### config.mk
export PLATFORM = asap7
export DESIGN_NAME = instruction_queue_flat
export DESIGN_NICKNAME = d
export VERILOG_FILES = /design/src/rtl/iq_pkg.sv /design/src/rtl/instruction_queue_if.sv /design/src/rtl/iq_storage.sv /design/src/rtl/instruction_queue.sv /design/src/flat_wrapper.sv
export SDC_FILE = /design/constraint.sdc
export NUM_CORES = 1
export LEC_CHECK = 0
export BUFFER_PORTS_ARGS = -buffer_cell BUFx2_ASAP7_75t_R
export CAP_MARGIN = 20
export CELL_PAD_IN_SITES_DETAIL_PLACEMENT = 0
export CELL_PAD_IN_SITES_GLOBAL_PLACEMENT = 1
export CORE_MARGIN = 1
export CORE_UTILIZATION = 47
export CORNER = TC
export DETAILED_ROUTE_END_ITERATION = 10
export HOLD_SLACK_MARGIN = 3.0
export PLACE_DENSITY = 0.89
export SLEW_MARGIN = 5
export SYNTH_ARGS = -nofsm -noshare
export SYNTH_HDL_FRONTEND = slang
export SYNTH_SLANG_ARGS = --single-unit
### constraint.sdc
# times in ps, capacitances in fF
create_clock -name clk -period 350 [get_ports clk]
set_clock_uncertainty 15 [all_clocks]
set_input_delay 70 -clock clk [delete_from_list [all_inputs] [get_ports clk]]
set_output_delay 70 -clock clk [all_outputs]
set_load 1 [all_outputs]
### src/rtl/iq_pkg.sv
// iq_pkg: shared widths and the fetch-word layout for the instruction queue.
//   PC_W / INSTR_W : field widths of a fetch word
//   FETCH_W        : total fetch-word width (bufferOut)
//   fetch_word_t   : {pc, instr}, bit-identical to instructionFetch bufferOut
package iq_pkg;

    localparam int unsigned PC_W    = 24;
    localparam int unsigned INSTR_W = 32;
    localparam int unsigned FETCH_W = PC_W + INSTR_W;

    typedef struct packed {
        logic [PC_W-1:0]    pc;
        logic [INSTR_W-1:0] instr;
    } fetch_word_t;

endpackage

### src/rtl/instruction_queue_if.sv
// instruction_queue_if: fetch-side and decode-side signals of the queue.
//   bufferOut  : fetch word from instructionFetch
//   fetchEn    : backpressure to fetch en
//   branchFlag : flush request (same net as fetch branchFlag)
//   outValid / outReady / outPc / outInstr : decode handshake and head entry
//   count      : current occupancy
// master = the queue, slave = its environment (fetch + decode).
interface instruction_queue_if #(parameter int unsigned DEPTH = 4);
    import iq_pkg::*;

    localparam int unsigned CNT_W = $clog2(DEPTH) + 1;

    fetch_word_t        bufferOut;
    logic               fetchEn;
    logic               branchFlag;
    logic               outValid;
    logic               outReady;
    logic [PC_W-1:0]    outPc;
    logic [INSTR_W-1:0] outInstr;
    logic [CNT_W-1:0]   count;

    modport master (
        input  bufferOut, branchFlag, outReady,
        output fetchEn, outValid, outPc, outInstr, count
    );

    modport slave (
        output bufferOut, branchFlag, outReady,
        input  fetchEn, outValid, outPc, outInstr, count
    );

endinterface

### src/rtl/iq_storage.sv
// iq_storage: DEPTH-entry fetch-word register array.
//   clk   : write clock
//   we    : write enable, waddr/wdata : write port
//   raddr : read address, rdata : combinational read data
module iq_storage
    import iq_pkg::*;
#(
    parameter int unsigned DEPTH = 4
) (
    input  logic                     clk,
    input  logic                     we,
    input  logic [$clog2(DEPTH)-1:0] waddr,
    input  fetch_word_t              wdata,
    input  logic [$clog2(DEPTH)-1:0] raddr,
    output fetch_word_t              rdata
);

    logic [FETCH_W-1:0] mem [DEPTH];

    always_ff @(posedge clk) begin
        if (we) begin
            mem[waddr] <= wdata;
        end
    end

    assign rdata = fetch_word_t'(mem[raddr]);

endmodule

### src/rtl/instruction_queue.sv
// instruction_queue: decoupling queue between instructionFetch and decode.
//   clk, rst : clock, asynchronous active-high reset
//   bus      : instruction_queue_if.master (bufferOut, fetchEn, branchFlag,
//              outValid, outReady, outPc, outInstr, count)
// Optional feature: define IQ_BYPASS_EN to present an in-flight word straight
// from bufferOut when the queue is empty (1-edge fetch-to-decode latency).
module instruction_queue
    import iq_pkg::*;
#(
    parameter int unsigned DEPTH = 4
) (
    input  logic                 clk,
    input  logic                 rst,
    instruction_queue_if.master  bus
);

    localparam int unsigned PTR_W = $clog2(DEPTH);
    localparam int unsigned CNT_W = PTR_W + 1;

    logic [PTR_W-1:0] rdPtr;
    logic [PTR_W-1:0] wrPtr;
    logic [CNT_W-1:0] cnt;
    logic             inflight;
    logic             empty;
    logic             bypassSel;
    logic             push;
    logic             pop;
    logic             fetchEnInt;
    logic [CNT_W:0]   reserved;
    fetch_word_t      headWord;

    assign empty = (cnt == '0);

    // Slots already owned: stored entries plus the word fetch is producing.
    // Pops are deliberately not credited, so overflow cannot occur.
    assign reserved   = {1'b0, cnt} + {{CNT_W{1'b0}}, inflight};
    assign fetchEnInt = !rst && !bus.branchFlag && (reserved < (CNT_W+1)'(DEPTH));

`ifdef IQ_BYPASS_EN
    assign bypassSel = empty && inflight;
`else
    assign bypassSel = 1'b0;
`endif

    // A bypassed word accepted by decode is consumed and never stored.
    assign push = inflight && !bus.branchFlag && !(bypassSel && bus.outReady);
    assign pop  = !empty && bus.outReady && !bus.branchFlag;

    iq_storage #(.DEPTH(DEPTH)) storage (
        .clk   (clk),
        .we    (push),
        .waddr (wrPtr),
        .wdata (bus.bufferOut),
        .raddr (rdPtr),
        .rdata (headWord)
    );

    always_ff @(posedge clk or posedge rst) begin
        if (rst) begin
            rdPtr    <= '0;
            wrPtr    <= '0;
            cnt      <= '0;
            inflight <= 1'b0;
        end else if (bus.branchFlag) begin
            rdPtr    <= '0;
            wrPtr    <= '0;
            cnt      <= '0;
            inflight <= 1'b0;
        end else begin
            inflight <= fetchEnInt;
            if (push) begin
                wrPtr <= wrPtr + PTR_W'(1);
            end
            if (pop) begin
                rdPtr <= rdPtr + PTR_W'(1);
            end
            if (push && !pop) begin
                cnt <= cnt + CNT_W'(1);
            end else if (pop && !push) begin
                cnt <= cnt - CNT_W'(1);
            end
        end
    end

    always_comb begin
        bus.outPc    = '0;
        bus.outInstr = '0;
        if (!empty) begin
            bus.outPc    = headWord.pc;
            bus.outInstr = headWord.instr;
        end else if (bypassSel) begin
            bus.outPc    = bus.bufferOut.pc;
            bus.outInstr = bus.bufferOut.instr;
        end
    end

    assign bus.outValid = !empty || (bypassSel && !bus.branchFlag);
    assign bus.fetchEn  = fetchEnInt;
    assign bus.count    = cnt;

endmodule
### src/flat_wrapper.sv
// flat-port wrapper written by rule: the top's interface ports become plain ports
module instruction_queue_flat import iq_pkg::*;
#(
    parameter int unsigned DEPTH = 4
)
  (clk, rst, bus_bufferOut, bus_branchFlag, bus_outReady, bus_fetchEn, bus_outValid, bus_outPc, bus_outInstr, bus_count);
  instruction_queue_if #(.DEPTH(DEPTH)) bus_i ();
  input  logic clk;
  input  logic rst;
  input wire logic [$bits(bus_i.bufferOut)-1:0] bus_bufferOut;
  input wire logic [$bits(bus_i.branchFlag)-1:0] bus_branchFlag;
  input wire logic [$bits(bus_i.outReady)-1:0] bus_outReady;
  output wire logic [$bits(bus_i.fetchEn)-1:0] bus_fetchEn;
  output wire logic [$bits(bus_i.outValid)-1:0] bus_outValid;
  output wire logic [$bits(bus_i.outPc)-1:0] bus_outPc;
  output wire logic [$bits(bus_i.outInstr)-1:0] bus_outInstr;
  output wire logic [$bits(bus_i.count)-1:0] bus_count;
  assign bus_i.bufferOut = bus_bufferOut;
  assign bus_i.branchFlag = bus_branchFlag;
  assign bus_i.outReady = bus_outReady;
  assign bus_fetchEn = bus_i.fetchEn;
  assign bus_outValid = bus_i.outValid;
  assign bus_outPc = bus_i.outPc;
  assign bus_outInstr = bus_i.outInstr;
  assign bus_count = bus_i.count;
  instruction_queue #(.DEPTH(DEPTH)) u_core (.clk(clk), .rst(rst), .bus(bus_i));
endmodule
==> results.py, run 1 <==
metrics = {
    "routing": {
        "drt-pass1-iter-count": 4,
        "m2_length_um": 1410,
        "drtAntennaViolNets": 0,
        "routedWlPerCell_um": 2.14,
        "avgViaCountPerCell": 7.24,
        "wl_m3_um": 1770,
        "drc_errors": 0,
        "drtIter0Drc": 210,
        "wl_m4_um": 372,
        "drt_wl_total_um": 3680,
        "via_count": 12468,
    },
    "timing": {
        "fmax_mhz": 2400,
        "setup_viol": 56,
        "finalCritPeriodShare_pct": 119,
        "rsz0062_at_grt": "yes",
        "relSlewSlack_pct": 44.4,
        "setup_tns_ps": -3458,
        "fin_crit_ps": 416,
        "hold_viol_final": 0,
        "slew_viol_final": 0,
        "fin_hold_ws_ps": 9.67,
        "tightestPinTransition_ps": 178,
        "finalWorstSetupSlack_ps": -66.5,
    },
    "cts": {
        "cts_num_sinks": 232,
        "h-tree-depth": 1,
        "clk_root_buffer_cell": "BUFx4",
        "clk-insertion-delay-late_ps": 99,
        "clockBufferDepth": 3,
        "cts_tree": "done",
        "clkTransAtPathRegs_ps": 16,
        "numCtsBuffers": 28,
    },
    "synthesis": {
        "async_flop_share_pct": 3.45,
        "synth-seq-area-share_pct": 41.9,
        "synth_flop_cell": "DFFHQNx1",
        "yosys.area.top_type_share_pct": 40.0,
        "synth_top_area_cell": "DFFHQNx1",
        "syn_inst": 1351,
        "yosysWarnings": 1,
        "synth_area_sq_um": 163,
        "netlist_top_cells_count": "INVx1, DFFHQNx1, AO21x1, NAND2x1",
        "synthTopCellsByArea": "DFFHQNx1, AO21x1, NAND2x1",
        "yosysUniqueCellTypes": 26,
        "syn-mean-instance-area_sq_um": 0.121,
        "ys_seq_elements": 232,
        "synth.most_common_cell": "INVx1",
    },
    "power": {
        "p_sw_share_pct": 27.2,
        "p_switching_mw": 0.626,
        "irDropWorstVdd_uv": 3780,
        "p_comb_share_pct": 25.4,
        "seqPwrFrac_pct": 49.2,
        "internal_power_mw": 1.67,
        "p_leak_nw": 182,
        "power_frac_clock_pct": 25.4,
        "power_density_mw_per_mm2": 11900,
    },
    "place": {
        "dp_slack_ps": 27.5,
        "place_congestion": 0.547,
        "dpl.cell_count": 1532,
        "hpwl_um": 1960,
        "port-buffer-count": 120,
    },
    "layout": {
        "layout.nets": 1632,
        "final-instance-count-excl-fill": 1723,
        "multi_input_area_sq_um": 75.9,
        "syn2layout_area_growth_pct": 18.1,
        "diodes": 0,
        "layout-drive-gt1-share_pct": 37.4,
        "ff_latch_area_sq_um": 68.4,
        "fillers": 1838,
    },
    "global_routing": {
        "track_usage_pct": 10.1,
        "grt_pass1_wl_um": 5700,
        "grt_overflow_total": 0,
        "grt_start_max_net_pins": 72,
        "first_global_vias": 11474,
    },
    "hold_path": {
        "hold_class": "input pin to flip-flop",
        "hold_depth": 4,
    },
    "floorplan": {
        "initial_core_util_pct": 47.8,
        "core_sq_um": 341,
        "die_x_um": 20.6,
        "rows": 68,
        "dieArea_sq_um": 426,
        "die_y_um": 20.6,
        "io-pin-count": 121,
    },
    "critical_path": {
        "crit_path_max_fanout": 30,
        "start_kind": "flip-flop",
        "required_ps": 265,
        "crit_path_end_kind": "output port",
        "reg2reg_depth": 5,
        "arrival_ps": 331,
        "worst-setup-path-type": "flip-flop to output port",
    },
    "outcome": {
        "violations": "setup timing",
        "outcome": "finished with violations",
    },
    "run": {
        "drv_cap": 0,
    },
}
-- power by group through the flow --
stage	combinational (mW)	sequential, mW	clock [mW]
floorplan	0.438	1.14	0
detailed placement	0.515	1.15	0
CTS	0.579	1.13	0.587
finish	0.584	1.13	0.585
global route	0.616	1.14	0.614
global placement	0.509	1.15	0
-- per-layer routing --
metal	up-vias	global-route usage [%]	share of wire, %
M5	0	2.46	3.3
M3	731	20.6	48
M2	6703	24.2	38
M4	126	1.68	10
M7	-	0	0
M6	0	0	0
M1	4908	-	-
-- stage by stage --
step | instance area, sq um | utilization (%) | power [mW]
floorplan | 163 | - | 1.58
global placement | 172 | 50.3 | 1.66
detailed placement | 172 | 50.3 | 1.67
CTS | 192 | 56.2 | 2.29
global route | 193 | 56.5 | 2.37
finish | 193 | 56.5 | 2.30
-- state kept, by name, summed over array words and instances, names as in the netlist --
signal,cells
u_core.storage.mem,224
u_core.bus.count,3
u_core.rdPtr,2
u_core.wrPtr,2
u_core.inflight,1
-- worst max-delay path: stages, from the launching register on --
cell and delay [ps]:
DFFASRHQNx1 60, BUFx6f 28, BUFx16f 28, NAND2x1 14
OA211x2 37, OA21x2 24, BUFx2 19
-- cell families after synthesis --
kind of cell,after synthesis,synth area share [%]
and+or+nand+nor,308,17.4
other,1,0.0268
xor gates and xnor gates,2,0.197
AOI/OAI and AO/OA,455,28.6
DFF,232,41.9
buffers and inverters,353,11.9
-- final cells by class --
class	instances	share of cell area, %
clock buffer	45	3.19
tie	8	0.182
timing repair buffer	307	14.5
tap	136	2.06
multi-input combinational	765	39.4
inverter	230	5.24
sequential	232	35.5
-- worst paths after layout --
kind | from | end | slack [ps]
worst max-delay path | u_core.rdPtr[0] | bus_outInstr[21] | -66
worst min-delay path | bus_bufferOut[14] | u_core.storage.mem[2][14] | 10
worst max register to register | u_core.inflight | u_core.storage.mem[3][39] | 51
worst min register to register | u_core.storage.mem[0][16] | u_core.storage.mem[0][16] | 39
max in group asynchronous | rst | u_core.wrPtr[1] | 288
min in group asynchronous | rst | u_core.bus.count[1] | 11
-- what timing repair did --
action                                  in CTS  in global routing
pin swaps                                    7                  9
gates resized for setup                     91                 11
endpoints found under the hold margin      234                  5
hold buffers                               116                  4
endpoints found under the setup margin      58                 58
setup buffers                               13                  1
gates cloned                                12                  1
-- cells in the final DEF, fill, tap and decap left out --
cell type / instances
OAI21x1: 2
BUFx12f: 12
OA31x2: 1
NAND2x2: 10
AO21x1: 169
AND4x1: 58
OA21x2: 112
NOR2x1: 3
NOR3x1: 4
INVx1: 229
OR4x1: 1
XOR2x2: 1
BUFx8: 27
NAND2x1: 159
INVx3: 1
AND2x2: 3
BUFx2: 222
TIEHIx1: 8
DFFASRHQNx1: 8
BUFx6f: 16
NAND3x1: 3
OR3x1: 4
AND5x1: 1
BUFx4: 3
BUFx3: 57
BUFx12: 1
BUFx16f: 1
AOI21x1: 59
OA211x2: 112
AND3x1: 62
BUFx4f: 9
XNOR2x2: 1
BUFx10: 4
DFFHQNx1: 224
No activity file was read; power rests on OpenSTA's default activity.
==> run 2, diff against run 1 <==
BUFFER_PORTS_ARGS = default   (was -buffer_cell BUFx2_ASAP7_75t_R)
CORE_UTILIZATION = 50   (was 47)
DONT_BUFFER_PORTS = 1   (was default)
clock period = 523 ps   (was 350 ps; I/O delays follow)
==> run 2 against run 1 <==
Net effect: the run now ends clean; hold slack better by 1.9 ps; die area decreased by 5.4%; routed wire length shrank 10%; first-iteration DRC count is 13% higher; critical path depth shrank 2; clock-buffer cell count is 5 higher; total power fell by 33%; combinational power fell by 44%; sequential power is 33% lower; sequential share of layout area up 3.7 points; utilization is 2.3 points lower; final cell count decreased by 11%; largest power group unchanged.
==> results.py, run 2 (synthesis results as in run 1) <==
metrics = {
    "outcome": {
        "outcome": "complete, no violations",
    },
    "floorplan": {
        "dieArea_sq_um": 403,
        "rows": 66,
        "die_x_um": 20.1,
        "core_sq_um": 321,
        "die_y_um": 20.1,
        "io-pin-count": 121,
        "initial_core_util_pct": 50.8,
    },
    "timing": {
        "fin_hold_ws_ps": 11.5,
        "relSlewSlack_pct": 20.3,
        "rsz0062_at_grt": "no",
        "fin_crit_ps": 500,
        "finalCritPeriodShare_pct": 95.6,
        "hold_viol_final": 0,
        "slew_viol_final": 0,
        "finalWorstSetupSlack_ps": 23.1,
        "fmax_mhz": 2000,
        "setup_viol": 0,
        "tightestPinTransition_ps": 255,
        "setup_tns_ps": 0,
    },
    "power": {
        "power_density_mw_per_mm2": 8850,
        "p_leak_nw": 149,
        "irDropWorstVdd_uv": 2120,
    },
    "cts": {
        "clk_root_buffer_cell": "BUFx4",
        "numCtsBuffers": 28,
        "clockBufferDepth": 3,
        "clkTransAtPathRegs_ps": 16,
        "cts_tree": "done",
        "cts_num_sinks": 232,
        "h-tree-depth": 1,
        "clk-insertion-delay-late_ps": 101,
    },
    "routing": {
        "avgViaCountPerCell": 7.37,
        "via_count": 11244,
        "wl_m4_um": 319,
        "maxUsedRoutingLayer": "M5",
        "wl_m3_um": 1570,
        "drt_wl_total_um": 3300,
        "routedWlPerCell_um": 2.16,
        "drtAntennaViolNets": 0,
        "drt-pass1-iter-count": 4,
        "drc_errors": 0,
        "m2_length_um": 1290,
        "drtIter0Drc": 237,
    },
    "place": {
        "hpwl_um": 1820,
        "dp_slack_ps": 162,
        "place_congestion": 0.536,
        "port-buffer-count": 0,
    },
    "critical_path": {
        "endpoint": "bus_outInstr[18]",
        "required_ps": 403,
        "worst-setup-path-type": "flip-flop to output port",
        "arrival_ps": 380,
        "r2r_end": "u_core.storage.mem[2][0]",
        "ff2ff_setup_slack_ps": 146,
        "crit_path_end_kind": "output port",
        "reg2reg_depth": 4,
        "start_kind": "flip-flop",
        "crit_path_max_fanout": 88,
        "worstReg2RegStart": "u_core.inflight",
        "crit_start": "u_core.rdPtr[0]",
    },
    "run": {
        "drv_cap": 0,
    },
    "hold_path": {
        "hold_class": "input pin to flip-flop",
    },
    "global_routing": {
        "grt_overflow_total": 0,
        "grt_pass1_wl_um": 5130,
        "first_global_vias": 10064,
        "grt_start_max_net_pins": 89,
        "track_usage_pct": 9.65,
    },
    "layout": {
        "diodes": 0,
        "final_common_cell": "INVx1",
        "layout.nets": 1433,
        "fillers": 1643,
        "layout_common_cells": "INVx1, DFFHQNx1, AO21x1",
        "regMostFlops": "u_core.storage.mem",
        "syn2layout_area_growth_pct": 6.84,
        "layout-drive-gt1-share_pct": 28.2,
        "largest_reg_flops": 224,
    },
}
==> run 2: final cells by class <==
type | instances | area (sq um) | share of cell area, %
multi-input combinational | 765 | 75.5 | 43.3
sequential | 232 | 68.4 | 39.2
inverter | 230 | 10.1 | 5.78
timing repair buffer | 108 | 8.54 | 4.90
clock buffer | 50 | 7.61 | 4.37
tap | 132 | 3.85 | 2.21
tie | 8 | 0.350 | 0.201
clock inverter | 1 | 0.0729 | 0.0418
==> run 2: worst max-delay path: stages, from the launching register on <==
cell	delay, ps
DFFASRHQNx1	79
BUFx10	45
NAND2x1	43
OA211x2	33
OA21x2	24
==> run 2: metal layers <==
metal | GRT usage (%) | vias up
M1 | - | 4516
M2 | 22.6 | 6017
M3 | 19.6 | 602
M4 | 2.30 | 109
M5 | 2.39 | 0
M6 | 0 | 0
M7 | 0 | -
==> run 2: worst min path at each step <==
stage          cells past startpoint                       from                        end
2_1_floorplan                      1  u_core.storage.mem[2][16]  u_core.storage.mem[2][16]
4_1_cts                            2          bus_bufferOut[30]  u_core.storage.mem[0][30]
3_3_place_gp                       1  u_core.storage.mem[0][16]  u_core.storage.mem[0][16]
3_5_place_dp                       1  u_core.storage.mem[0][16]  u_core.storage.mem[0][16]
5_1_grt                            2          bus_bufferOut[16]  u_core.storage.mem[1][16]
6_report                           2          bus_bufferOut[16]  u_core.storage.mem[1][16]
==> run 2: where the power goes <==
part           switching [mW]  internal [mW]  total (mW)  leakage, nW
sequential             0.0729          0.682       0.755         51.9
clock                   0.190          0.269       0.459         10.1
combinational           0.148          0.179       0.328         87.5
==> run 2: what timing repair did <==
item	in CTS	in global routing
hold buffers	63	27
resized for setup	0	3
setup buffers	0	0
endpoints found under the setup margin	0	3
endpoints found under the hold margin	199	33
==> run 2: stage by stage <==
stage / power, mW / util, % / std cells / cell area [sq um]
after detailed placement: 1.08 / 49.7 / 1385 / 160
final: 1.54 / 54.2 / 1526 / 174
after floorplan: 1.06 / - / 1358 / 163
after global routing: 1.59 / 54.2 / 1526 / 174
after CTS: 1.54 / 53.6 / 1499 / 172
after global placement: 1.08 / 49.7 / 1385 / 160
==> run 3, diff against run 2 <==
--- a/config.mk
+++ b/config.mk
@@ -12,4 +12,5 @@
 export CORE_UTILIZATION = 50
 export CORNER = TC
+export CTS_CLUSTER_DIAMETER = 10
 export DETAILED_ROUTE_END_ITERATION = 10
 export DONT_BUFFER_PORTS = 1
--- a/constraint.sdc
+++ b/constraint.sdc
@@ -4,3 +4,3 @@
 set_input_delay 104.6 -clock clk [delete_from_list [all_inputs] [get_ports clk]]
 set_output_delay 104.6 -clock clk [all_outputs]
-set_load 1 [all_outputs]
+set_load 0.5 [all_outputs]
==> run 3 against run 2 <==
Net effect: sequential power about the same; final cell count is 0.59% higher; worst setup slack improved by 7.8 ps; non-clock buffer count rose by 9; clock-buffer cell count is 1 lower; utilization about the same; flip-flop and latch count unchanged; fmax rose by 1.6%; first-iteration DRC count shrank 3.4%; via count grew 0.76%; cell area about the same; routed wire length decreased by 0.76%.
==> results.py, run 3 (synthesis results as in run 1) <==
metrics = {
    "timing": {
        "relSlewSlack_pct": 16.0,
        "fmax_mhz": 2030,
        "hold_viol_final": 0,
        "rsz0062_at_grt": "no",
        "setup_viol": 0,
        "tightestPinTransition_ps": 269,
        "fin_crit_ps": 492,
        "slew_viol_final": 0,
        "finalWorstSetupSlack_ps": 30.9,
        "setup_tns_ps": 0,
        "finalCritPeriodShare_pct": 94.1,
    },
    "global_routing": {
        "first_global_vias": 10077,
        "grt_overflow_total": 0,
        "grt_pass1_wl_um": 5090,
        "grt_start_max_net_pins": 89,
        "track_usage_pct": 9.59,
    },
    "cts": {
        "clkTransAtPathRegs_ps": 16,
        "cts_num_sinks": 232,
        "h-tree-depth": 1,
        "cts_tree": "done",
        "cts_resized": 0,
        "clk-insertion-delay-late_ps": 99,
        "numCtsBuffers": 28,
        "clk_root_buffer_cell": "BUFx4",
        "clockBufferDepth": 3,
    },
    "layout": {
        "largest_reg_flops": 224,
        "ff_latch_area_sq_um": 68.4,
        "syn2layout_area_growth_pct": 6.77,
        "regMostFlops": "u_core.storage.mem",
        "diodes": 0,
        "layout-drive-gt1-share_pct": 28.4,
        "layout_common_cells": "INVx1, DFFHQNx1, AO21x1, NAND2x1",
        "multi_input_area_sq_um": 75.3,
        "final_common_cell": "INVx1",
        "fillers": 1657,
        "layout.nets": 1442,
    },
    "hold_path": {
        "hold_depth": 2,
        "hold_class": "input pin to flip-flop",
    },
    "critical_path": {
        "reg2reg_depth": 4,
        "crit_path_end_kind": "output port",
        "crit_path_max_fanout": 88,
        "arrival_ps": 373,
        "worst-setup-path-type": "flip-flop to output port",
        "required_ps": 403,
        "start_kind": "flip-flop",
    },
    "floorplan": {
        "initial_core_util_pct": 50.8,
        "io-pin-count": 121,
        "die_y_um": 20.1,
        "rows": 66,
        "dieArea_sq_um": 403,
        "core_sq_um": 321,
        "die_x_um": 20.1,
    },
    "place": {
        "dp_slack_ps": 164,
        "place_congestion": 0.535,
        "hpwl_um": 1790,
        "port-buffer-count": 0,
    },
    "routing": {
        "m2_length_um": 1290,
        "avgViaCountPerCell": 7.38,
        "drt_wl_total_um": 3270,
        "maxUsedRoutingLayer": "M5",
        "routedWlPerCell_um": 2.13,
        "wl_m4_um": 321,
        "drc_errors": 0,
        "drtAntennaViolNets": 0,
        "wl_m3_um": 1540,
        "via_count": 11330,
        "drtIter0Drc": 229,
        "drt-pass1-iter-count": 3,
    },
    "power": {
        "power_density_mw_per_mm2": 8670,
        "irDropWorstVdd_uv": 2190,
        "p_leak_nw": 149,
    },
    "run": {
        "drv_cap": 0,
    },
    "outcome": {
        "outcome": "complete, no violations",
    },
}
run 3: cell count changes in the layout (fill, tap and decap cells not counted):
cell,before,now
BUFx10,4,3
BUFx2,95,107
BUFx4f,8,11
BUFx8,32,26
INVx5,0,1
NAND2x1,166,169
NAND2x2,3,0
run 3: final timing paths:
check	end	slack, ps	startpoint
min in group asynchronous	u_core.bus.count[1]	15	rst
hold reg to reg	u_core.storage.mem[2][16]	39	u_core.storage.mem[2][16]
setup reg to reg	u_core.storage.mem[2][55]	157	u_core.inflight
max in group asynchronous	u_core.rdPtr[1]	458	rst
setup / recovery	bus_outInstr[19]	31	u_core.rdPtr[0]
hold / removal	u_core.rdPtr[0]	11	bus_outReady
run 3: layer usage:
metal / up-vias / global-route usage [%]
M5: 0 / 2.38
M4: 111 / 2.21
M6: 0 / 0
M3: 594 / 19.1
M7: - / 0
M2: 6091 / 23.0
M1: 4534 / -
run 3: power by group:
group / switching [mW] / internal (mW)
logic: 0.145 / 0.180
clock network: 0.191 / 0.240
registers: 0.0721 / 0.682
total: 0.407 / 1.10
run 3: critical path, cell delays in order, from the launching register on:
cell and delay, ps:
DFFASRHQNx1 79, BUFx10 43, NAND2x1 41, OA211x2 33, OA21x2 22
run 3: layout make-up:
class | count | share of cell area (%)
clock inverters | 2 | 0.100
well taps | 132 | 2.21
clock buffers | 49 | 3.98
repair buffers | 117 | 5.28
tie cells | 8 | 0.201
flip-flops and latches | 232 | 39.2
multi-input cells | 765 | 43.2
inverters | 230 | 5.78
run 3: metrics by stage:
step	hold slack [ps]	power [mW]	utilization [%]	instances	area, sq um
after floorplan	37.3	1.05	-	1358	163
after global placement	38.5	1.07	49.7	1385	160
after detailed placement	39.0	1.08	49.7	1385	160
after CTS	3.01	1.51	53.5	1506	172
after global routing	2.99	1.56	54.2	1535	174
final	11.3	1.51	54.2	1535	174
run 3: what timing repair did:
item / in CTS / in global routing
hold endpoints to repair: 193 / 31
hold buffers: 70 / 29
setup buffers: 0 / 0
